The PDK used here is ASAP7 with modified .lib files: the timing, capacitance and power values were changed, while the .lef, .gds and wire RC files are unchanged. All results below are for the modified .lib, and differ from what the original PDK gives.

<file path="config.mk">
export PLATFORM = asap7
export DESIGN_NAME = axi_rr_flag_arbiter
export DESIGN_NICKNAME = d
export VERILOG_FILES = /design/src/rtl/axi_rr_flag_arbiter.sv
export SDC_FILE = /design/constraint.sdc
export NUM_CORES = 1
export LEC_CHECK = 0
export ABC_AREA = 1
export BUFFER_PORTS_ARGS = -buffer_cell BUFx2_ASAP7_75t_R
export CORE_ASPECT_RATIO = 1.75
export CORE_MARGIN = 1
export CORE_UTILIZATION = 40
export CORNER = WC
export DETAILED_ROUTE_END_ITERATION = 8
export MAX_ROUTING_LAYER = M5
export SYNTH_ARGS = -nofsm -noshare
export SYNTH_HDL_FRONTEND = slang
export SYNTH_SLANG_ARGS = --single-unit
export WC_NLDM_LIB_FILES = /design/modified/asap7sc7p5t_AO_RVT_SS_nldm_211120.lib /design/modified/asap7sc7p5t_INVBUF_RVT_SS_nldm_220122.lib /design/modified/asap7sc7p5t_OA_RVT_SS_nldm_211120.lib /design/modified/asap7sc7p5t_SIMPLE_RVT_SS_nldm_211120.lib /design/modified/asap7sc7p5t_SEQ_RVT_SS_nldm_220123.lib
</file>
<file path="constraint.sdc">
# times in ps, capacitances in fF
create_clock -name clk -period 915 [get_ports clk]
set_clock_uncertainty 5 [all_clocks]
set_input_delay 45.75 -clock clk [delete_from_list [all_inputs] [get_ports clk]]
set_output_delay 45.75 -clock clk [all_outputs]
set_load 3 [all_outputs]
</file>
<file path="src/rtl/axi_rr_flag_arbiter.sv">
// N-way round-robin arbiter with AXI stall lock and handshake-driven priority pointer.
// Optional macro AXI_RR_QUOTA_EN keeps a winner on top priority for up to QUOTA handshakes.
module axi_rr_flag_arbiter #(
  parameter int N_REQ = 8,
  parameter int WIDTH = (N_REQ > 2) ? $clog2(N_REQ) : 1,
  parameter int QUOTA = 4
) (
  input  logic             clk,
  input  logic             rst_n,
  input  logic [N_REQ-1:0] req_i,
  input  logic             data_gnt_i,
  output logic             valid_o,
  output logic [N_REQ-1:0] sel_o,
  output logic [N_REQ-1:0] gnt_o,
  output logic [WIDTH-1:0] idx_o,
  output logic [WIDTH-1:0] RR_FLAG_o,
  output logic             lock_o
);

  logic [WIDTH-1:0] ptr_q, ptr_d;
  logic             lock_q, lock_d;
  logic [WIDTH-1:0] lidx_q, lidx_d;
  logic [WIDTH-1:0] rr_idx;
  logic [WIDTH-1:0] win_idx;
  logic             lock_hold;
  logic             hs;
  logic             found;
  int               j;

  function automatic logic [WIDTH-1:0] next_idx(input logic [WIDTH-1:0] w);
    if (w == WIDTH'(N_REQ - 1)) return '0;
    return w + WIDTH'(1);
  endfunction

  // Rotating scan starting at the pointer, wrapping at N_REQ-1 (not at 2**WIDTH-1)
  always_comb begin
    rr_idx = '0;
    found  = 1'b0;
    j      = 0;
    for (int k = 0; k < N_REQ; k++) begin
      j = int'(ptr_q) + k;
      if (j >= N_REQ) j = j - N_REQ;
      if (!found && req_i[WIDTH'(j)]) begin
        found  = 1'b1;
        rr_idx = WIDTH'(j);
      end
    end
  end

  // A locked requester that drops its request releases the lock immediately
  assign lock_hold = lock_q & req_i[lidx_q];
  assign win_idx   = lock_hold ? lidx_q : rr_idx;
  assign valid_o   = |req_i;
  assign hs        = valid_o & data_gnt_i;
  assign idx_o     = win_idx;
  assign RR_FLAG_o = ptr_q;
  assign lock_o    = lock_q;
  assign gnt_o     = sel_o & {N_REQ{data_gnt_i}};

  always_comb begin
    sel_o = '0;
    if (valid_o) sel_o[win_idx] = 1'b1;
  end

  always_comb begin
    lock_d = 1'b0;
    lidx_d = lidx_q;
    if (valid_o && !data_gnt_i) begin
      lock_d = 1'b1;
      lidx_d = win_idx;
    end
  end

`ifdef AXI_RR_QUOTA_EN
  localparam int CNT_W = $clog2(QUOTA) + 1;

  logic [WIDTH-1:0] owner_q, owner_d;
  logic [CNT_W-1:0] cnt_q, cnt_d, cnt_n;

  // Pointer stays on the winner until it has used up its quota of consecutive handshakes
  always_comb begin
    ptr_d   = ptr_q;
    owner_d = owner_q;
    cnt_d   = cnt_q;
    cnt_n   = '0;
    if (hs) begin
      cnt_n   = (win_idx == owner_q) ? cnt_q + CNT_W'(1) : CNT_W'(1);
      owner_d = win_idx;
      if (cnt_n == CNT_W'(QUOTA)) begin
        ptr_d = next_idx(win_idx);
        cnt_d = '0;
      end else begin
        ptr_d = win_idx;
        cnt_d = cnt_n;
      end
    end
  end

  always_ff @(posedge clk or negedge rst_n) begin
    if (!rst_n) begin
      owner_q <= '0;
      cnt_q   <= '0;
    end else begin
      owner_q <= owner_d;
      cnt_q   <= cnt_d;
    end
  end
`else
  always_comb begin
    ptr_d = ptr_q;
    if (hs) ptr_d = next_idx(win_idx);
  end
`endif

  always_ff @(posedge clk or negedge rst_n) begin
    if (!rst_n) begin
      ptr_q  <= '0;
      lock_q <= 1'b0;
      lidx_q <= '0;
    end else begin
      ptr_q  <= ptr_d;
      lock_q <= lock_d;
      lidx_q <= lidx_d;
    end
  end

endmodule

</file>
<file path="asap7_excerpts/config.mk">
# From asap7/config.mk (excerpt)
# The design's config.mk overrides what is set with ?=.
export DONT_USE_CELLS          = *x1p*_ASAP7* *xp*_ASAP7*
export DONT_USE_CELLS          += SDF* ICG*
export MIN_ROUTING_LAYER       ?= M2
export MIN_CLK_ROUTING_LAYER   ?= M4
export MAX_ROUTING_LAYER       ?= M7
</file>
<file path="asap7_excerpts/tech.lef">
# From asap7/lef/asap7_tech_1x_201209.lef (excerpt)
LAYER M1
  TYPE ROUTING ;
  DIRECTION VERTICAL ;
  PITCH 0.036 ;
  WIDTH 0.018 ;
END M1
LAYER M2
  TYPE ROUTING ;
  DIRECTION HORIZONTAL ;
  WIDTH 0.018 ;
  PITCH 0.045 0.036 ;
END M2
LAYER M3
  TYPE ROUTING ;
  DIRECTION VERTICAL ;
  PITCH 0.036 ;
  WIDTH 0.018 ;
END M3
LAYER M4
  TYPE ROUTING ;
  DIRECTION HORIZONTAL ;
  PITCH 0.048 ;
  WIDTH 0.024 ;
END M4
LAYER M5
  TYPE ROUTING ;
  DIRECTION VERTICAL ;
  PITCH 0.048 ;
  WIDTH 0.024 ;
END M5
LAYER M6
  TYPE ROUTING ;
  DIRECTION HORIZONTAL ;
  PITCH 0.064 ;
  WIDTH 0.032 ;
END M6
LAYER M7
  TYPE ROUTING ;
  DIRECTION VERTICAL ;
  PITCH 0.064 ;
  WIDTH 0.032 ;
  TYPE ROUTING ;
  DIRECTION VERTICAL ;
END M7
# From asap7/lef/asap7sc7p5t_28_R_1x_220121a.lef (excerpt)
SITE asap7sc7p5t
  CLASS CORE ;
  SIZE 0.054 BY 0.270 ;
END asap7sc7p5t
</file>
<file path="asap7_excerpts/setRC.tcl">
# From asap7/setRC.tcl (excerpt)
# kohm/um and fF/um, for estimates until the routed wires are extracted.
set_layer_rc -layer M2 -resistance 4.62311E-02 -capacitance 1.84542E-01
set_layer_rc -layer M3 -resistance 3.63251E-02 -capacitance 1.53955E-01
set_layer_rc -layer M4 -resistance 2.03083E-02 -capacitance 1.89434E-01
set_layer_rc -layer M5 -resistance 1.93005E-02 -capacitance 1.71593E-01
set_layer_rc -layer M6 -resistance 1.18619E-02 -capacitance 1.76146E-01
set_layer_rc -layer M7 -resistance 1.25311E-02 -capacitance 1.47030E-01
set_wire_rc -signal -resistance 3.23151E-02 -capacitance 1.73323E-01
set_wire_rc -clock -resistance 5.13971E-02 -capacitance 1.44549E-01
</file>
<file path="asap7_excerpts/modified/cells.lib">
/* Modified .lib (not the original ASAP7 values) */
/* An excerpt, not the whole library; the values are the modified ones that the flow read. It holds,
   for a selection of cell families, the type with the most total area after synthesis of the first
   run. It also covers part of the worst setup path after synthesis of the first run. Delay tables
   are given for some arcs of that path, cut to the rows and columns near its slews and loads. Where
   several tables fit an arc's edges, the slowest sets its delay; tables that set no delay on this
   path are left out. Further tables are examples, with their first few index points only. All files
   have the units and conditions of the first. Other cells, attributes and tables are omitted. */
/* /design/modified/asap7sc7p5t_AO_RVT_SS_nldm_211120.lib (modified) */
library (asap7sc7p5t_AO_RVT_SS_nldm_211120) {
  delay_model : table_lookup;
  capacitive_load_unit (1,ff);
  leakage_power_unit : "1pW";
  time_unit : "1ps";
  voltage_unit : "1V";
  nom_voltage : 0.63;
  lu_table_template (delay_template_7x7_x1) {
    variable_1 : input_net_transition;
    variable_2 : total_output_net_capacitance;
  }
  cell (AOI21x1_ASAP7_75t_R) {
    area : 0.11664;
    leakage_power () {
      value : 3093;
    }
    pin (Y) {
      direction : output;
      function : "(!A1 * !B) + (!A2 * !B)";
      timing () {
        related_pin : "A1";
        timing_sense : negative_unate;
        timing_type : combinational;
        cell_rise (delay_template_7x7_x1) {
          index_1 ("5, 10, 20");
          index_2 ("0.36, 0.72, 1.44");
          values ( \
            "13.249, 15.953, 21.1594", \
            "14.5567, 17.2805, 22.5622", \
            "17.0317, 19.8884, 25.198" \
          );
        }
      }
    }
    pin (A1) {
      direction : input;
      capacitance : 1.1324;
    }
    pin (A2) {
      direction : input;
      capacitance : 0.973887;
    }
    pin (B) {
      direction : input;
      capacitance : 1.17298;
    }
  }
}
/* /design/modified/asap7sc7p5t_INVBUF_RVT_SS_nldm_220122.lib (modified) */
library (asap7sc7p5t_INVBUF_RVT_SS_nldm_211120) {
  lu_table_template (delay_template_7x7_x1) {
    variable_1 : input_net_transition;
    variable_2 : total_output_net_capacitance;
  }
  cell (BUFx6f_ASAP7_75t_R) {
    area : 0.1458;
    leakage_power () {
      value : 8203.68;
    }
    pin (Y) {
      direction : output;
      function : "A";
      timing () {
        related_pin : "A";
        timing_sense : positive_unate;
        timing_type : combinational;
        cell_fall (delay_template_7x7_x1) {
          index_1 ("20, 40");
          index_2 ("5.76, 11.52");
          values ( \
            "32.5144, 38.2165", \
            "39.4872, 45.1593" \
          );
        }
      }
    }
    pin (A) {
      direction : input;
      capacitance : 1.21997;
    }
  }
  cell (INVx1_ASAP7_75t_R) {
    area : 0.04374;
    leakage_power () {
      value : 982.95;
    }
    pin (Y) {
      direction : output;
      function : "!A";
    }
    pin (A) {
      direction : input;
      capacitance : 0.613492;
    }
  }
  cell (INVx6_ASAP7_75t_R) {
    area : 0.11664;
    pin (Y) {
      direction : output;
      function : "!A";
      timing () {
        related_pin : "A";
        timing_sense : negative_unate;
        timing_type : combinational;
        cell_fall (delay_template_7x7_x1) {
          index_1 ("40, 80, 160");
          index_2 ("11.52, 23.04");
          values ( \
            "26.7829, 37.272", \
            "36.6412, 50.9334", \
            "50.0751, 70.2626" \
          );
        }
      }
    }
    pin (A) {
      direction : input;
      capacitance : 3.42582;
    }
  }
}
/* /design/modified/asap7sc7p5t_OA_RVT_SS_nldm_211120.lib (modified) */
library (asap7sc7p5t_OA_RVT_SS_nldm_211120) {
  lu_table_template (delay_template_7x7_x1) {
    variable_1 : input_net_transition;
    variable_2 : total_output_net_capacitance;
  }
  power_lut_template (power_template_7x7_x1) {
    variable_1 : input_transition_time;
    variable_2 : total_output_net_capacitance;
  }
  cell (OAI21x1_ASAP7_75t_R) {
    area : 0.11664;
    leakage_power () {
      value : 3073.83;
    }
    pin (Y) {
      direction : output;
      function : "(!A1 * !A2) + (!B)";
      timing () {
        related_pin : "A1";
        timing_sense : negative_unate;
        timing_type : combinational;
        cell_rise (delay_template_7x7_x1) {
          index_1 ("40, 80");
          index_2 ("0.72, 1.44");
          values ( \
            "19.4155, 23.735", \
            "24.8478, 30.4404" \
          );
        }
      }
      internal_power () {
        related_pin : "B";
        when : "(!A1 * A2)";
        rise_power (power_template_7x7_x1) {
          index_1 ("5, 10");
          index_2 ("0.72, 1.44, 2.88");
          values ( \
            "0.169203, 0.171321, 0.173178", \
            "0.166196, 0.168308, 0.171304" \
          );
        }
      }
    }
    pin (A1) {
      direction : input;
      capacitance : 1.02824;
    }
    pin (A2) {
      direction : input;
      capacitance : 0.874367;
    }
    pin (B) {
      direction : input;
      capacitance : 1.16756;
    }
  }
}
/* /design/modified/asap7sc7p5t_SIMPLE_RVT_SS_nldm_211120.lib (modified) */
library (asap7sc7p5t_SIMPLE_RVT_SS_nldm_211120) {
  lu_table_template (delay_template_7x7_x1) {
    variable_1 : input_net_transition;
    variable_2 : total_output_net_capacitance;
  }
  power_lut_template (power_template_7x7_x1) {
    variable_1 : input_transition_time;
    variable_2 : total_output_net_capacitance;
  }
  cell (AND2x2_ASAP7_75t_R) {
    area : 0.08748;
    leakage_power () {
      value : 3184.43;
    }
    pin (Y) {
      direction : output;
      function : "(A * B)";
      timing () {
        related_pin : "A";
        timing_sense : positive_unate;
        timing_type : combinational;
        cell_rise (delay_template_7x7_x1) {
          index_1 ("5, 10");
          index_2 ("1.44, 2.88, 5.76");
          values ( \
            "33.7146, 40.4748, 52.3814", \
            "35.4136, 42.1704, 54.0854" \
          );
        }
      }
    }
    pin (A) {
      direction : input;
      capacitance : 0.465396;
    }
    pin (B) {
      direction : input;
      capacitance : 0.510004;
    }
  }
  cell (NAND2x1_ASAP7_75t_R) {
    area : 0.08748;
    leakage_power () {
      value : 2253.98;
    }
    pin (Y) {
      direction : output;
      function : "(!A) + (!B)";
      internal_power () {
        related_pin : "B";
        rise_power (power_template_7x7_x1) {
          index_1 ("5, 10, 20");
          index_2 ("0.72, 1.44");
          values ( \
            "0.154834, 0.159677", \
            "0.148475, 0.154539", \
            "0.143537, 0.146808" \
          );
        }
      }
    }
    pin (A) {
      direction : input;
      capacitance : 0.739919;
    }
    pin (B) {
      direction : input;
      capacitance : 0.739555;
    }
  }
  cell (NAND2x2_ASAP7_75t_R) {
    area : 0.1458;
    pin (Y) {
      direction : output;
      function : "(!A) + (!B)";
      timing () {
        related_pin : "B";
        timing_sense : negative_unate;
        timing_type : combinational;
        cell_rise (delay_template_7x7_x1) {
          index_1 ("10, 20, 40");
          index_2 ("5.76, 11.52, 23.04");
          values ( \
            "31.7089, 52.4038, 93.4551", \
            "35.6262, 56.3729, 97.4536", \
            "43.8281, 64.4576, 105.494" \
          );
        }
      }
    }
    pin (A) {
      direction : input;
      capacitance : 1.43298;
    }
    pin (B) {
      direction : input;
      capacitance : 1.52876;
    }
  }
  cell (NOR2x1_ASAP7_75t_R) {
    area : 0.08748;
    leakage_power () {
      value : 1595.99;
    }
    pin (Y) {
      direction : output;
      function : "(!A * !B)";
    }
    pin (A) {
      direction : input;
      capacitance : 1.11884;
    }
    pin (B) {
      direction : input;
      capacitance : 1.13723;
    }
  }
  cell (NOR2x2_ASAP7_75t_R) {
    area : 0.1458;
    pin (Y) {
      direction : output;
      function : "(!A * !B)";
      timing () {
        related_pin : "B";
        timing_sense : negative_unate;
        timing_type : combinational;
        cell_fall (delay_template_7x7_x1) {
          index_1 ("40, 80, 160");
          index_2 ("1.44, 2.88, 5.76, 11.52");
          values ( \
            "25.5397, 31.9683, 41.942, 59.2674", \
            "34.5214, 43.4962, 57.2726, 78.0621", \
            "47.476, 59.9049, 79.1648, 107.91" \
          );
        }
      }
    }
    pin (A) {
      direction : input;
      capacitance : 2.15405;
    }
    pin (B) {
      direction : input;
      capacitance : 2.29339;
    }
  }
  cell (OR3x1_ASAP7_75t_R) {
    area : 0.08748;
    leakage_power () {
      value : 2667.86;
    }
    pin (Y) {
      direction : output;
      function : "(A) + (B) + (C)";
      timing () {
        related_pin : "A";
        timing_sense : positive_unate;
        timing_type : combinational;
        cell_rise (delay_template_7x7_x1) {
          index_1 ("5, 10, 20");
          index_2 ("0.72, 1.44, 2.88");
          values ( \
            "24.256, 30.4009, 42.1759", \
            "26.455, 32.6301, 44.4605", \
            "30.8403, 36.9826, 48.6786" \
          );
        }
      }
    }
    pin (A) {
      direction : input;
      capacitance : 0.620572;
    }
    pin (B) {
      direction : input;
      capacitance : 0.57732;
    }
    pin (C) {
      direction : input;
      capacitance : 0.577909;
    }
  }
  cell (TIEHIx1_ASAP7_75t_R) {
    area : 0.04374;
    leakage_power () {
      value : 1.56864;
    }
    pin (H) {
      direction : output;
      function : "1";
    }
  }
  cell (XOR2x2_ASAP7_75t_R) {
    area : 0.16038;
    leakage_power () {
      value : 5003.13;
    }
    pin (Y) {
      direction : output;
      function : "(A * !B) + (!A * B)";
      timing () {
        related_pin : "A";
        timing_sense : negative_unate;
        timing_type : combinational;
        when : "B";
        cell_rise (delay_template_7x7_x1) {
          index_1 ("10, 20");
          index_2 ("5.76, 11.52, 23.04");
          values ( \
            "73.9732, 95.6069, 137.67", \
            "77.7926, 99.3588, 141.364" \
          );
        }
      }
    }
    pin (A) {
      direction : input;
      capacitance : 0.89809;
    }
    pin (B) {
      direction : input;
      capacitance : 0.955225;
    }
  }
}
/* /design/modified/asap7sc7p5t_SEQ_RVT_SS_nldm_220123.lib (modified) */
library (asap7sc7p5t_SEQ_RVT_SS_nldm_220123) {
  lu_table_template (delay_template_7x7) {
    variable_1 : input_net_transition;
    variable_2 : total_output_net_capacitance;
  }
  power_lut_template (passive_power_template_7x1) {
    variable_1 : input_transition_time;
  }
  cell (DFFASRHQNx1_ASAP7_75t_R) {
    area : 0.37908;
    leakage_power () {
      value : 8809.66;
    }
    pin (QN) {
      direction : output;
      function : "IQN";
      timing () {
        related_pin : "CLK";
        timing_sense : non_unate;
        timing_type : rising_edge;
        cell_fall (delay_template_7x7) {
          index_1 ("5, 10, 20");
          index_2 ("0.72, 1.44");
          values ( \
            "73.9177, 82.5225", \
            "75.6032, 84.2275", \
            "79.0087, 87.6113" \
          );
        }
      }
    }
    pin (CLK) {
      direction : input;
      capacitance : 0.429642;
      internal_power () {
        when : "(!D * !RESETN * !SETN * !QN)";
        rise_power (passive_power_template_7x1) {
          index_1 ("5, 10");
          values ( \
            "0.140097, 0.139059" \
          );
        }
      }
    }
    pin (D) {
      direction : input;
      capacitance : 0.522533;
    }
    pin (RESETN) {
      direction : input;
      capacitance : 0.696985;
    }
    pin (SETN) {
      direction : input;
      capacitance : 1.01615;
    }
    ff (IQN,IQNN) {
      clear : "!SETN";
      clocked_on : "CLK";
      next_state : "!D";
      preset : "!RESETN";
    }
  }
}
</file>
# results with the modified .lib
# ---- Word level (Yosys, flattened, before mapping)
# Cells that the tools add are included.
dict set report op_classes {
  div 0
  mul 0
  mux 58
  n_reduce_logical 18
  shifts 0
  add_sub_neg 16
  order_cmp 19
  bitwise 3
  eq_ne 1
}
# operator count
set ops {}
lappend ops {{$mux W3} 19}
lappend ops {{$lt A3 B5 Y1 const B} 8}
lappend ops {{$ge A4 B4 Y1 const B} 7}
lappend ops {{$mux W1} 28}
lappend ops {{$bmux W1 S3} 9}
lappend ops {{$sub A3 B1 Y3 const B} 8}
lappend ops {{$add A3 B3 Y4 const B} 4}
lappend ops {{$logic_and A1 B1 Y1} 9}
lappend ops {{$add A3 B2 Y4 const B} 2}
lappend ops {{$and A8 B8 Y8} 1}
lappend ops {{$logic_not A1 Y1} 8}
lappend ops {{$lt A3 B4 Y1 const B} 2}
lappend ops {{$mux W8} 1}
lappend ops {{$reduce_or A8 Y1} 1}
lappend ops {{$add A3 B1 Y4 const B} 1}
lappend ops {{$ge A3 B4 Y1 const B} 1}
lappend ops {{$add A3 B1 Y3 const B} 1}
lappend ops {{$demux W1 S3} 1}
lappend ops {{$eq A3 B3 Y1 const B} 1}
lappend ops {{$ge A3 B1 Y1 const B} 1}
lappend ops {{$and A1 B1 Y1} 2}
dict set report totals {
  reg_bits 7
  out_inout_bits 24
  n_memories 0
  inputBits 11
  ram_bits 0
  elab_cells 118
  mem_bits_ro 0
  latch_bits 0
}

# ---- Depth between registers and ports, before layout
# Gate-level depths: netlist of the first run.
dict set report logic_depth {
  word_depth 34
  depth_mapped 20
  depth_no_buf 18
}

# ---- Worst setup path before layout of the first run
# No wires, ideal clock.
dict set report synth_timing {
  kind {register to output}
  start {register ptr_q[0] (netlist: RR_FLAG_o[0])}
  end {output gnt_o[1]}
  arrival_time_ps 661.4
  slack_ps 202.8
  required_ps 864.2
  path_stages_with_launch 16
  path_cell_list {DFFASRHQNx1 > BUFx6f > XOR2x2 > NOR2x2 > OAI21x1 > OAI21x1 > NAND3x2 > NOR2x2 > NAND3x2 > OAI21x1 > NAND2x2 > NAND2x2 > NAND2x2 > INVx6 > NAND3x2 > NOR2x2}
}
dict set report synth_via {
  elab_chain_len 34
  elab_cells_between_ends 92
  classes_between {add/sub: 15; order compare: 10; mux: 51; bitwise: 1; reduce/logical: 15}
}
# item line
set synth_rtl {}
lappend synth_rtl {{start, declared} 20} ;# logic [WIDTH-1:0] ptr_q, ptr_d;
lappend synth_rtl {{start signal, assigned} 121} ;# ptr_q <= ptr_d;
lappend synth_rtl {{parallel branches: the longest is 26 deep, another holds $add A3 B1 Y4} -}
lappend synth_rtl {{$mux W3 *} 43} ;# if (!found && req_i[WIDTH'(j)]) begin
lappend synth_rtl {{$mux W3 *} 52} ;# assign win_idx = lock_hold ? lidx_q : rr_idx;
lappend synth_rtl {{via idx_o[0]} 15} ;# output logic [WIDTH-1:0] idx_o,
lappend synth_rtl {{$lt A3 B4 Y1 (not written as such) or $ge A3 B1 Y1 (tied branches)} 62} ;# if (valid_o) sel_o[win_idx] = 1'b1;
lappend synth_rtl {{$logic_and A1 B1 Y1 (not written as such)} 62}
lappend synth_rtl {{$mux W1 (not written as such)} 62}
lappend synth_rtl {{$demux W1 S3 *} 62}
lappend synth_rtl {{$mux W8 *} 62}
lappend synth_rtl {{$and A8 B8 Y8 *} 58} ;# assign gnt_o = sel_o & {N_REQ{data_gnt_i}};
lappend synth_rtl {{end, declared} 14} ;# output logic [N_REQ-1:0] gnt_o,
# Mark *: on every way through the listed nets, which the timed path passes. The select of a mux whose other input is x is not followed.

# ---- Final worst setup path of the first run
dict set report layout_timing {
  start {register ptr_q[0] (netlist: RR_FLAG_o[0])}
  end {output gnt_o[6]}
}
dict set report layout_via {
  elab_chain_len 34
  elab_cells_between_ends 92
  classes_between {add/sub: 15; order compare: 10; mux: 51; bitwise: 1; reduce/logical: 15}
}
# item line
set layout_rtl {}
lappend layout_rtl {{parallel branches: the longest is 26 deep, another holds $add A3 B1 Y4} -}
lappend layout_rtl {{$mux W3 *} 43}
lappend layout_rtl {{$mux W3 *} 52}
lappend layout_rtl {{$lt A3 B4 Y1 (not written as such) or $ge A3 B1 Y1 (tied branches)} 62}
lappend layout_rtl {{$logic_and A1 B1 Y1 (not written as such)} 62}
lappend layout_rtl {{$mux W1 (not written as such)} 62}
lappend layout_rtl {{$demux W1 S3 *} 62}
lappend layout_rtl {{$mux W8 *} 62}
lappend layout_rtl {{$and A8 B8 Y8 *} 58}
# Mark *: on every way between the ends. The select of a mux whose other input is x is not followed.

# ---- The excerpt's cells in the synthesized netlist of the first run
# cell_type count area_um2
set synth_cells_by_type {}
lappend synth_cells_by_type {OAI21x1 39 4.549}
lappend synth_cells_by_type {NAND2x1 47 4.112}
lappend synth_cells_by_type {DFFASRHQNx1 7 2.654}
lappend synth_cells_by_type {INVx1 48 2.100}
lappend synth_cells_by_type {NOR2x1 21 1.837}
lappend synth_cells_by_type {AOI21x1 13 1.516}
lappend synth_cells_by_type {NOR2x2 6 0.875}
lappend synth_cells_by_type {BUFx6f 4 0.583}
lappend synth_cells_by_type {XOR2x2 3 0.481}
lappend synth_cells_by_type {NAND2x2 3 0.437}
lappend synth_cells_by_type {AND2x2 2 0.175}
lappend synth_cells_by_type {INVx6 1 0.117}
lappend synth_cells_by_type {OR3x1 1 0.087}
lappend synth_cells_by_type {TIEHIx1 1 0.044}
lappend synth_cells_by_type {{types not in the excerpt (16)} 58 7.611}
lappend synth_cells_by_type {total 254 27.177}

# ---- Worst setup path after synthesis of the first run, arc by arc
# No wires, ideal clock.
dict set report synth_launch {
  kind {register to output}
  launch_clk_at_ps 0.0
}
# cell_type arc edge_in_out input_transition_ps fanout output_load_fF cell_delay_ps out_arrival_ps
set synth_arcs {}
lappend synth_arcs {DFFASRHQNx1 {CLK -> QN} {rise -> fall} 0.0 1 1.22 78.2 78.2}
lappend synth_arcs {BUFx6f {A -> Y} {fall -> fall} 38.5 5 6.18 39.4 117.5}
lappend synth_arcs {XOR2x2 {A -> Y} {fall -> rise} 18.4 10 10.17 93.7 211.3}
lappend synth_arcs {NOR2x2 {B -> Y} {rise -> fall} 89.8 2 2.14 40.7 251.9}
lappend synth_arcs {OAI21x1 {A1 -> Y} {fall -> rise} 40.5 1 1.17 22.2 274.1}
lappend synth_arcs {OAI21x1 {B -> Y} {rise -> fall} 27.2 2 2.88 22.2 296.3}
lappend synth_arcs {NAND3x2 {A -> Y} {fall -> rise} 29.3 5 6.35 44.1 340.5}
lappend synth_arcs {NOR2x2 {B -> Y} {rise -> fall} 74.3 3 3.90 46.6 387.0}
lappend synth_arcs {NAND3x2 {A -> Y} {fall -> rise} 50.3 4 4.36 44.4 431.4}
lappend synth_arcs {OAI21x1 {A2 -> Y} {rise -> fall} 59.2 1 1.38 20.1 451.5}
lappend synth_arcs {NAND2x2 {A -> Y} {fall -> rise} 22.1 1 1.43 23.1 474.6}
lappend synth_arcs {NAND2x2 {A -> Y} {rise -> fall} 25.2 2 2.50 20.1 494.7}
lappend synth_arcs {NAND2x2 {B -> Y} {fall -> rise} 20.1 7 9.02 47.4 542.1}
lappend synth_arcs {INVx6 {A -> Y} {rise -> fall} 85.3 7 12.16 38.4 580.5}
lappend synth_arcs {NAND3x2 {B -> Y} {fall -> rise} 41.5 2 3.47 42.0 622.4}
lappend synth_arcs {NOR2x2 {B -> Y} {rise -> fall} 62.5 1 3.00 39.0 661.4}
dict set report synth_path_end {
  arrival_time_ps 661.4
  required_ps 864.2
  slack_ps 202.8
}

# results with the modified .lib
==> results of run 1 <==
==> worst max-delay path, delay by kind of cell, from the launching register on <==
family,cells,cell delay (ps)
AOI/OAI and AO/OA,4,128
xor gates and xnor gates,1,113
buffers and inverters,4,225
DFF,1,77
and+or+nand+nor,7,214
==> routing by layer <==
metal  track usage  up-vias  part of all wire  wire length, um
M6               -        0                 0                0
M1               -      872                 -                -
M3           0.179       58              0.62              346
M7               -        -                 0                0
M2           0.113     1066              0.31              171
M4          0.0106       18             0.043               24
M5          0.0173        0             0.030               17
==> cell type report <==
cell class	instances	area, um^2
Timing Repair Buffer	42	3.09
Fill cell	399	34.1
Tap cell	80	2.33
Inverter	59	2.84
Tie cell	7	0.306
Sequential cell	7	2.65
Clock buffer	4	0.379
Multi-Input combinational cell	180	20.8
==> kinds of logic (layout without fill, tap and decap cells) <==
group | after synthesis | after routing | share of synthesized area
simple gates | 104 | 104 | 0.441
flops | 7 | 7 | 0.0976
other cells | 1 | 7 | 0.00161
xor+xnor | 5 | 5 | 0.0295
buf+inv | 66 | 105 | 0.135
compound gates | 71 | 71 | 0.295
==> path summary, 6_finish.rpt <==
check                             start            to  slack (ps)  cells after the start
max                        RR_FLAG_o[0]      gnt_o[6]          36                     16
min                               rst_n     lidx_q[0]          21                      3
max reg2reg                RR_FLAG_o[0]  RR_FLAG_o[0]         155                     15
min reg2reg                   lidx_q[2]     lidx_q[2]         109                      2
max in group asynchronous         rst_n  RR_FLAG_o[2]         868                      3
min in group clk             data_gnt_i  RR_FLAG_o[2]          30                      4
==> per-stage QoR <==
step	setup WS, ps	utilization	cell area (um^2)
5_1_grt	2.48	0.488	32.4
6_report	35.9	0.488	32.4
4_1_cts	26.6	0.485	32.3
3_3_place_gp	108	0.477	31.7
3_5_place_dp	102	0.477	31.7
2_1_floorplan	203	-	27.4
==> cell usage after synthesis (all sizes together), types with 3 or more instances <==
cell type / number
AO21: 9
AOI21: 13
BUF: 7
DFFASRHQN: 7
INV: 59
NAND2: 50
NAND3: 19
NOR2: 27
OA21: 8
OAI21: 39
XOR2: 3
==> sequential cells by signal (all words and copies together) (netlist names) <==
| register | count |
|---|---|
| lidx_q | 3 |
| lock_o | 1 |
| RR_FLAG_o | 3 |
==> placed cells by master (no fill, tap or decap), types with 2 or more instances in the layout <==
cell | synthesis | layout
AND2x2_ASAP7_75t_R | 2 | 2
OAI21x1_ASAP7_75t_R | 39 | 39
BUFx4_ASAP7_75t_R | 0 | 4
INVx2_ASAP7_75t_R | 8 | 8
NOR3x1_ASAP7_75t_R | 2 | 2
NAND2x2_ASAP7_75t_R | 3 | 3
XOR2x2_ASAP7_75t_R | 3 | 3
TIEHIx1_ASAP7_75t_R | 1 | 7
AO21x1_ASAP7_75t_R | 9 | 9
DFFASRHQNx1_ASAP7_75t_R | 7 | 7
NAND2x1_ASAP7_75t_R | 47 | 47
AOI21x1_ASAP7_75t_R | 13 | 13
BUFx2_ASAP7_75t_R | 1 | 42
NOR2x2_ASAP7_75t_R | 6 | 6
XNOR2x2_ASAP7_75t_R | 2 | 2
NAND3x2_ASAP7_75t_R | 6 | 6
NOR2x1_ASAP7_75t_R | 21 | 21
OA21x2_ASAP7_75t_R | 8 | 8
NAND3x1_ASAP7_75t_R | 13 | 13
INVx1_ASAP7_75t_R | 48 | 48
==> what timing repair did <==
action                                 CTS  global route
endpoints found under the hold margin    7             0
hold buffers                             2             0
setup buffers                            0             2
resized for setup                        0             1
setup endpoints to repair                0             4
==> load_flow_metrics.sql, run 1 <==
INSERT INTO impl_metrics (metric_group, metric, value, unit) VALUES
('yosys', 'yosysUniqueCellTypes', '30', ''),
('floorplanning', 'total_die_area', '106', 'um^2'),
('yosys', 'post-synth-top-area-cell', 'OAI21x1_ASAP7_75t_R', ''),
('placement', 'placed_cells_incl_taps', '371', ''),
('detailed_routing', 'wl', '560', 'um'),
('cts', 'clkSinkCount', '7', ''),
('sta', 'final_period_minus_worst_setup_slack', '879', 'ps'),
('cts', 'cts_tree', 'built', ''),
('placement', 'portbufs', '34', ''),
('final_layout', 'antennaDiodeCount', '0', ''),
('worst_setup_path', 'path_cells', 'BUFx4, XOR2x2, OAI21x1, OAI21x1, NOR2x1, AO21x1, INVx1, NAND3x2, OAI21x1, NAND2x2, NAND2x2, NAND2x2, BUFx2, NAND3x1, NOR2x1, BUFx2', ''),
('detailed_routing', 'route.detailed.vias_per_inst', '5.31', ''),
('worst_setup_path', 'worst_ep_arrival_time', '828', 'ps'),
('placement', 'hpwlAfterDp', '507', 'um'),
('global_routing', 'grt_pass1_wl', '909', 'um'),
('yosys', 'synthesis.instances', '254', ''),
('floorplanning', 'floorplan.die.width', '8.23', 'um'),
('yosys', 'synth_sequential_area_ratio', '0.0976', ''),
('cts', 'worstSkewPairLatency', '66', 'ps'),
('detailed_routing', 'drt_pass1_iterations', '2', ''),
('sta', 'max_freq', '1140', 'MHz'),
('sta', 'layout_worst_path_cycle_share', '0.961', ''),
('detailed_routing', 'average_wire_per_standard_cell', '1.48', 'um'),
('worst_setup_path', 'path_class', 'flip-flop to output port', ''),
('yosys', 'synth-warning-count', '1', ''),
('sta', 'timing_worst_slew_pin_value', '228', 'ps'),
('sta', 'timing.final.max_slew_violations', '0', ''),
('worst_setup_path', 'critical_path.max_stage_delay', '113', 'ps'),
('floorplanning', 'floorplan.io_pins', '35', ''),
('sta', 'worst_hold_slack_across_all_endpoints', '21.4', 'ps'),
('final_layout', 'nNetsFinal', '311', ''),
('global_routing', 'grt_overflow', '0', ''),
('global_routing', 'first_global_vias', '2067', ''),
('yosys', 'ranking_of_synthesized_cells_by_area', 'OAI21x1_ASAP7_75t_R (17%), NAND2x1_ASAP7_75t_R (15%), DFFASRHQNx1_ASAP7_75t_R (9.8%)', ''),
('detailed_routing', 'route.antenna.remaining_nets', '0', ''),
('min_path', 'timing.hold.worst.class', 'input pin to async pin', ''),
('floorplanning', 'effective_utilization_at_floorplan', '0.409', ''),
('global_routing', 'global_route.usage.total', '0.0886', ''),
('detailed_routing', 'drt_iter0_markers', '70', ''),
('yosys', 'postSynthRegisterBits', '7', ''),
('detailed_routing', 'vias', '2014', ''),
('placement', 'gpl.final_weighted_congestion', '0.581', ''),
('cts', 'cts-buffers-inserted', '3', ''),
('worst_setup_path', 'worstPathMaxFanout', '23', ''),
('outcome', 'result_of_the_run', 'completed', ''),
('sta', 'finalHoldViolCount', '0', ''),
('final_layout', 'areaGrowthSynthToFinish', '19.3', '%'),
('worst_setup_path', 'crit_end_category', 'output port', ''),
('flow_run', 'max-cap-violations', '0', ''),
('worst_setup_path', 'cpMaxStageDelayCell', 'XOR2x2_ASAP7_75t_R', ''),
('yosys', 'synth_area', '27.2', 'um^2'),
('yosys', 'synthFlopType', 'DFFASRHQNx1_ASAP7_75t_R', ''),
('final_layout', 'post_route_cells_drive_above_1_share', '0.294', ''),
('yosys', 'postSynthAreaPerCell', '0.107', 'um^2'),
('sta', 'setup_viol_count_final', '0', ''),
('floorplanning', 'row_count', '40', ''),
('cts', 'clk_pin_slew_worst_paths', '19', 'ps'),
('floorplanning', 'placeableCoreArea', '66.5', 'um^2'),
('cts', 'htreeDepth', '1', ''),
('sta', 'grt_setup_unrepaired', 'false', ''),
('sta', 'timing.max_slew.rel_slack', '0.287', ''),
('cts', 'maximum_clock_insertion_buffer_count', '2', ''),
('worst_setup_path', 'cp_data_required_time', '864', 'ps'),
('detailed_routing', 'drc', '0', ''),
('yosys', 'async_reset_ff_frac', '1.00', ''),
('global_routing', 'maximum_number_of_pins_on_one_net_before_global_route_repair', '24', ''),
('sta', 'fin_setup_tns', '0', 'ps'),
('worst_setup_path', 'critical_path.startpoint_type', 'flip-flop', ''),
('yosys', 'synth_top_area_frac', '0.167', ''),
('cts', 'cts-root-buf', 'BUFx4_ASAP7_75t_R', ''),
('floorplanning', 'die_h', '12.9', 'um'),
('final_layout', 'stdcell_count', '379', '');
Power of run 1 is left out: the tool's default activity adds up to more than one toggle a clock period on the data nets, which glitch-free logic cannot reach.
==> inputs of run 2 (changes only) <==
Clock period 915 ps to 910 ps, I/O delays scaled along.
# results with the modified .lib
==> run 2 against run 1 <==
Die area unchanged. Global-route usage increased by 0.062 points. First-iteration DRC count decreased by 19%. Critical path type unchanged. Critical endpoint unchanged.
==> load_flow_metrics.sql, run 2 (synthesis gave the netlist of run 1 again) <==
INSERT INTO impl_metrics (metric_group, metric, value, unit) VALUES
('cts', 'worstSkewPairLatency', '66', 'ps'),
('global_routing', 'maximum_number_of_pins_on_one_net_before_global_route_repair', '24', ''),
('detailed_routing', 'drt_iter0_markers', '57', ''),
('worst_setup_path', 'worst_ep_arrival_time', '821', 'ps'),
('detailed_routing', 'drc', '0', ''),
('detailed_routing', 'average_wire_per_standard_cell', '1.46', 'um'),
('worst_setup_path', 'worstPathMaxFanout', '23', ''),
('final_layout', 'areaGrowthSynthToFinish', '20.4', '%'),
('sta', 'finalHoldViolCount', '0', ''),
('sta', 'fin_setup_tns', '0', 'ps'),
('cts', 'cts-root-buf', 'BUFx4_ASAP7_75t_R', ''),
('final_layout', 'nNetsFinal', '314', ''),
('global_routing', 'first_global_vias', '2089', ''),
('final_layout', 'n_fill_cell', '414', ''),
('sta', 'layout_worst_path_cycle_share', '0.957', ''),
('cts', 'cts_tree', 'built', ''),
('floorplanning', 'floorplan.io_pins', '35', ''),
('flow_run', 'max-cap-violations', '0', ''),
('final_layout', 'postLayoutCoreUtil', '0.492', ''),
('floorplanning', 'total_die_area', '106', 'um^2'),
('cts', 'cts-buffers-inserted', '3', ''),
('sta', 'grt_setup_unrepaired', 'false', ''),
('global_routing', 'global_route.usage.total', '0.0892', ''),
('cts', 'maximum_clock_insertion_buffer_count', '2', ''),
('final_layout', 'antennaDiodeCount', '0', ''),
('worst_setup_path', 'reg_to_reg_startpoint', 'RR_FLAG_o[0]', ''),
('detailed_routing', 'wl', '558', 'um'),
('floorplanning', 'floorplan.die.width', '8.23', 'um'),
('final_layout', 'multi_input_area', '20.8', 'um^2'),
('floorplanning', 'die_h', '12.9', 'um'),
('placement', 'gpl.final_weighted_congestion', '0.581', ''),
('cts', 'htreeDepth', '1', ''),
('worst_setup_path', 'critical_path.reg2reg.endpoint', 'RR_FLAG_o[0]', ''),
('worst_setup_path', 'ff2ff_setup_slack', '157', 'ps'),
('worst_setup_path', 'path_class', 'flip-flop to output port', ''),
('cts', 'clkSinkCount', '7', ''),
('sta', 'worst_hold_slack_across_all_endpoints', '20.9', 'ps'),
('placement', 'portbufs', '34', ''),
('floorplanning', 'placeableCoreArea', '66.5', 'um^2'),
('global_routing', 'grt_pass1_wl', '918', 'um'),
('sta', 'setup_viol_count_final', '0', ''),
('global_routing', 'grt_overflow', '0', ''),
('cts', 'clk_pin_slew_worst_paths', '19', 'ps'),
('final_layout', 'mostFrequentLayoutCells', 'INVx1_ASAP7_75t_R (48), NAND2x1_ASAP7_75t_R (47), BUFx2_ASAP7_75t_R (44)', ''),
('sta', 'final_period_minus_worst_setup_slack', '871', 'ps'),
('placement', 'hpwlAfterDp', '508', 'um'),
('detailed_routing', 'drt_pass1_iterations', '3', ''),
('sta', 'timing.max_slew.rel_slack', '0.283', ''),
('floorplanning', 'effective_utilization_at_floorplan', '0.409', ''),
('detailed_routing', 'route.detailed.vias_per_inst', '5.34', ''),
('sta', 'timing_worst_slew_pin_value', '230', 'ps'),
('floorplanning', 'row_count', '40', ''),
('final_layout', 'post_route_cells_drive_above_1_share', '0.301', ''),
('sta', 'max_freq', '1150', 'MHz'),
('outcome', 'result_of_the_run', 'completed', ''),
('detailed_routing', 'route.antenna.remaining_nets', '0', ''),
('worst_setup_path', 'critical_path.startpoint_type', 'flip-flop', ''),
('worst_setup_path', 'rr_worst_depth', '15', ''),
('min_path', 'timing.hold.worst.class', 'input pin to async pin', ''),
('detailed_routing', 'vias', '2038', ''),
('worst_setup_path', 'crit_end_category', 'output port', ''),
('worst_setup_path', 'cp_data_required_time', '860', 'ps'),
('final_layout', 'seq_area', '2.65', 'um^2'),
('sta', 'timing.final.max_slew_violations', '0', ''),
('final_layout', 'layout_commonest_cell', 'INVx1_ASAP7_75t_R', '');
[run 2: cell count changes in the layout (fill, tap and decap cells not counted), sizes merged]
| cell | delta |
|---|---|
| BUF | +3 |
[run 2: per-layer routing]
layer,share of wire,wire length [um],up-vias,GRT usage
M3,0.62,345,59,0.181
M7,0,0,-,-
M1,-,-,878,-
M4,0.036,20,18,0.00863
M5,0.032,18,0,0.0173
M6,0,0,0,-
M2,0.31,173,1083,0.116
[run 2: how the worst max path moves through the flow]
| stage | from | to | slack, ps |
|---|---|---|---|
| after floorplan | RR_FLAG_o[0] | gnt_o[1] | 198 |
| after global placement | RR_FLAG_o[0] | gnt_o[6] | 104 |
| final | RR_FLAG_o[0] | gnt_o[6] | 39 |
| after global routing | RR_FLAG_o[0] | gnt_o[6] | 9 |
| after CTS | RR_FLAG_o[0] | gnt_o[6] | 22 |
| after detailed placement | RR_FLAG_o[0] | gnt_o[6] | 98 |
[run 2: critical path, stage by stage (launching register included)]
cell	delay (ps)
DFFASRHQNx1_ASAP7_75t_R	83
BUFx4f_ASAP7_75t_R	63
XOR2x2_ASAP7_75t_R	112
OAI21x1_ASAP7_75t_R	28
OAI21x1_ASAP7_75t_R	20
NOR2x1_ASAP7_75t_R	35
AO21x1_ASAP7_75t_R	58
INVx1_ASAP7_75t_R	41
NAND3x2_ASAP7_75t_R	34
OAI21x1_ASAP7_75t_R	23
NAND2x2_ASAP7_75t_R	18
NAND2x2_ASAP7_75t_R	26
NAND2x2_ASAP7_75t_R	26
BUFx2_ASAP7_75t_R	53
NAND3x1_ASAP7_75t_R	46
NOR2x1_ASAP7_75t_R	28
BUFx2_ASAP7_75t_R	53
[run 2: cell type report]
cell class                 count  share of cell area
clock buffer                   4              0.0116
inverter                      59              0.0869
multi-input combinational    180               0.636
sequential                     7              0.0811
tap                           80              0.0713
tie                            7             0.00936
timing repair buffer          45               0.104
[run 2: metrics by stage]
stage	instance area, um^2	instances	setup WS, ps
finish	32.7	382	38.9
global route	32.7	382	8.92
CTS	32.3	377	22.2
detailed placement	31.7	371	97.5
global placement	31.7	371	104
floorplan	27.4	260	198
[run 2: what timing repair did]
item / 4_1_cts / 5_1_grt
hold buffers: 2 / 0
resized for setup: 0 / 2
endpoints found under the hold margin: 7 / 0
endpoints found under the setup margin: 0 / 5
setup buffers: 0 / 5
Power of run 2 is left out for the same reason.
==> inputs of run 3 (changes only) <==
Settings changed: ABC_AREA 1 to not set.
# results with the modified .lib
==> run 3 against run 2 <==
Maximum frequency down 1.1%. Cell count shrank 17%. Largest cell class unchanged. Critical endpoint is now gnt_o[4]. Core utilization decreased by 1.4 points. Setup slack got worse by 9.9 ps. Synthesized area decreased by 11%. Worst hold slack worse by 13 ps. Global-route usage is 1.5 points higher. Die area shrank 8.6%. Sequential share of layout area up 1.4 points. Design area down 15%. Highest routed layer unchanged. Routed wire length increased by 12%. Count of clock-buffer cells in the layout stayed put.
==> load_flow_metrics.sql, run 3 <==
INSERT INTO impl_metrics (metric_group, metric, value, unit) VALUES
('cts', 'cts-root-buf', 'BUFx2_ASAP7_75t_R', ''),
('floorplanning', 'die_h', '12.3', 'um'),
('worst_setup_path', 'rr_worst_depth', '10', ''),
('sta', 'fin_setup_tns', '0', 'ps'),
('sta', 'setup_viol_count_final', '0', ''),
('detailed_routing', 'route.detailed.vias_per_inst', '6.66', ''),
('global_routing', 'global_route.usage.total', '0.105', ''),
('yosys', 'yosysUniqueCellTypes', '42', ''),
('yosys', 'synthesis.instances', '212', ''),
('sta', 'final_period_minus_worst_setup_slack', '881', 'ps'),
('cts', 'cts_tree', 'built', ''),
('min_path', 'timing.hold.worst.class', 'input pin to async pin', ''),
('worst_setup_path', 'critical_path.startpoint_type', 'flip-flop', ''),
('sta', 'finalHoldViolCount', '0', ''),
('final_layout', 'n_fill_cell', '337', ''),
('cts', 'maximum_clock_insertion_buffer_count', '2', ''),
('detailed_routing', 'route.antenna.remaining_nets', '0', ''),
('sta', 'timing_worst_slew_pin_value', '128', 'ps'),
('yosys', 'synth_area', '24.3', 'um^2'),
('floorplanning', 'row_count', '37', ''),
('worst_setup_path', 'worstPathMaxFanout', '35', ''),
('worst_setup_path', 'worst_ep_arrival_time', '830', 'ps'),
('final_layout', 'areaGrowthSynthToFinish', '14.7', '%'),
('detailed_routing', 'drt_pass1_iterations', '3', ''),
('global_routing', 'grt_overflow', '0', ''),
('detailed_routing', 'average_wire_per_standard_cell', '1.97', 'um'),
('outcome', 'result_of_the_run', 'completed', ''),
('cts', 'clk_pin_slew_worst_paths', '24', 'ps'),
('yosys', 'post-synth-top-area-cell', 'OA211x2_ASAP7_75t_R', ''),
('yosys', 'ranking_of_synthesized_cells_by_area', 'OA211x2_ASAP7_75t_R (12%), DFFASRHQNx1_ASAP7_75t_R (11%), NOR3x1_ASAP7_75t_R (7.9%)', ''),
('cts', 'cts-buffers-inserted', '3', ''),
('global_routing', 'grt_pass1_wl', '958', 'um'),
('yosys', 'synth_top_area_frac', '0.115', ''),
('final_layout', 'postLayoutCoreUtil', '0.478', ''),
('floorplanning', 'floorplan.die.width', '7.89', 'um'),
('detailed_routing', 'drc', '0', ''),
('final_layout', 'antennaDiodeCount', '0', ''),
('cts', 'clkSinkCount', '7', ''),
('placement', 'dpl_worst_slack', '101', 'ps'),
('global_routing', 'maximum_number_of_pins_on_one_net_before_global_route_repair', '36', ''),
('yosys', 'synth-warning-count', '1', ''),
('sta', 'timing.final.max_slew_violations', '0', ''),
('flow_run', 'max-cap-violations', '0', ''),
('sta', 'grt_setup_unrepaired', 'false', ''),
('sta', 'setup_slack', '29.0', 'ps'),
('sta', 'timing.max_slew.rel_slack', '0.600', ''),
('sta', 'max_freq', '1140', 'MHz'),
('cts', 'htreeDepth', '1', ''),
('final_layout', 'layout_commonest_cell', 'BUFx2_ASAP7_75t_R', ''),
('floorplanning', 'effective_utilization_at_floorplan', '0.416', ''),
('yosys', 'synthFlopType', 'DFFASRHQNx1_ASAP7_75t_R', ''),
('cts', 'cts.repair_timing.setup_buffer_count', '0', ''),
('placement', 'gpl.final_weighted_congestion', '0.659', ''),
('yosys', 'postSynthRegisterBits', '7', ''),
('final_layout', 'post_route_cells_drive_above_1_share', '0.500', ''),
('placement', 'hpwlAfterDp', '540', 'um'),
('worst_setup_path', 'crit_end_category', 'output port', ''),
('yosys', 'yosysMostFrequentCell', 'OA211x2_ASAP7_75t_R', ''),
('floorplanning', 'total_die_area', '97.0', 'um^2'),
('floorplanning', 'placeableCoreArea', '58.3', 'um^2'),
('detailed_routing', 'drt_iter0_markers', '64', ''),
('yosys', 'postSynthAreaPerCell', '0.114', 'um^2'),
('cts', 'worstSkewPairLatency', '56', 'ps'),
('final_layout', 'mostFrequentLayoutCells', 'BUFx2_ASAP7_75t_R (42), OA211x2_ASAP7_75t_R (24), AND2x2_ASAP7_75t_R (20)', ''),
('sta', 'layout_worst_path_cycle_share', '0.968', ''),
('final_layout', 'nNetsFinal', '254', ''),
('worst_setup_path', 'cp_data_required_time', '860', 'ps'),
('floorplanning', 'floorplan.io_pins', '35', ''),
('worst_setup_path', 'path_class', 'flip-flop to output port', ''),
('placement', 'portbufs', '34', ''),
('detailed_routing', 'wl', '623', 'um'),
('yosys', 'synth_sequential_area_ratio', '0.109', ''),
('yosys', 'async_reset_ff_frac', '1.00', ''),
('global_routing', 'first_global_vias', '1999', ''),
('detailed_routing', 'vias', '2104', ''),
('yosys', 'synth_top_cells_by_count', 'OA211x2_ASAP7_75t_R (24), AND2x2_ASAP7_75t_R (20), NAND2x1_ASAP7_75t_R (18)', '');
run 3: kinds of logic (layout without fill, tap and decap cells):
family	count (synthesis)	count (layout)	synth area share
compound gates	56	56	0.288
xor+xnor	7	7	0.0463
buf+inv	40	64	0.127
flops	7	7	0.109
other cells	1	7	0.00180
simple gates	101	101	0.427
run 3: cell type report:
class | instances | area, um^2 | area share
sequential | 7 | 2.65 | 0.0953
multi-input combinational | 164 | 18.5 | 0.664
tap | 74 | 2.16 | 0.0775
timing repair buffer | 39 | 2.89 | 0.104
clock buffer | 4 | 0.292 | 0.0105
inverter | 21 | 1.05 | 0.0377
tie | 7 | 0.306 | 0.0110
run 3: critical path, cell delays in order (launching register included):
cell and delay, ps:
DFFASRHQNx1_ASAP7_75t_R 75, BUFx5_ASAP7_75t_R 70, NOR2x2_ASAP7_75t_R 49, XNOR2x2_ASAP7_75t_R 76
OR3x2_ASAP7_75t_R 54, AND4x2_ASAP7_75t_R 87, AND5x1_ASAP7_75t_R 89, OAI21x1_ASAP7_75t_R 15
AO32x2_ASAP7_75t_R 85, INVx5_ASAP7_75t_R 25, OR3x2_ASAP7_75t_R 55, NOR3x1_ASAP7_75t_R 40
BUFx2_ASAP7_75t_R 45
run 3: stage by stage:
step                instance area, um^2  cells  hold WS (ps)
finish                             27.8    316          7.64
global placement                   27.5    311          47.2
floorplan                          24.5    218          14.5
CTS                                27.8    316          6.42
global route                       27.8    316          5.70
detailed placement                 27.5    311          47.4
run 3: path summary, 6_finish.rpt:
path                              startpoint      endpoint  slack, ps
worst max-delay path            RR_FLAG_o[1]      gnt_o[4]         29
worst min-delay path                   rst_n  RR_FLAG_o[1]          8
worst max register to register  RR_FLAG_o[1]  RR_FLAG_o[1]        167
worst min register to register  RR_FLAG_o[2]  RR_FLAG_o[2]        110
max in group asynchronous              rst_n     lidx_q[0]        873
min in group clk                  data_gnt_i  RR_FLAG_o[1]         59
run 3: metal layers:
layer	vias up	track usage	wire [um]	share of wire
M1	815	-	-	-
M6	0	-	0	0
M4	13	0.0133	39	0.063
M3	123	0.212	384	0.62
M5	0	0.0134	8	0.013
M2	1153	0.137	191	0.31
M7	-	-	0	0
run 3: what timing repair did:
item,4_1_cts,5_1_grt
hold buffers,1,0
gates resized for setup,0,0
hold endpoints to repair,7,0
Power of run 3 is left out for the same reason.
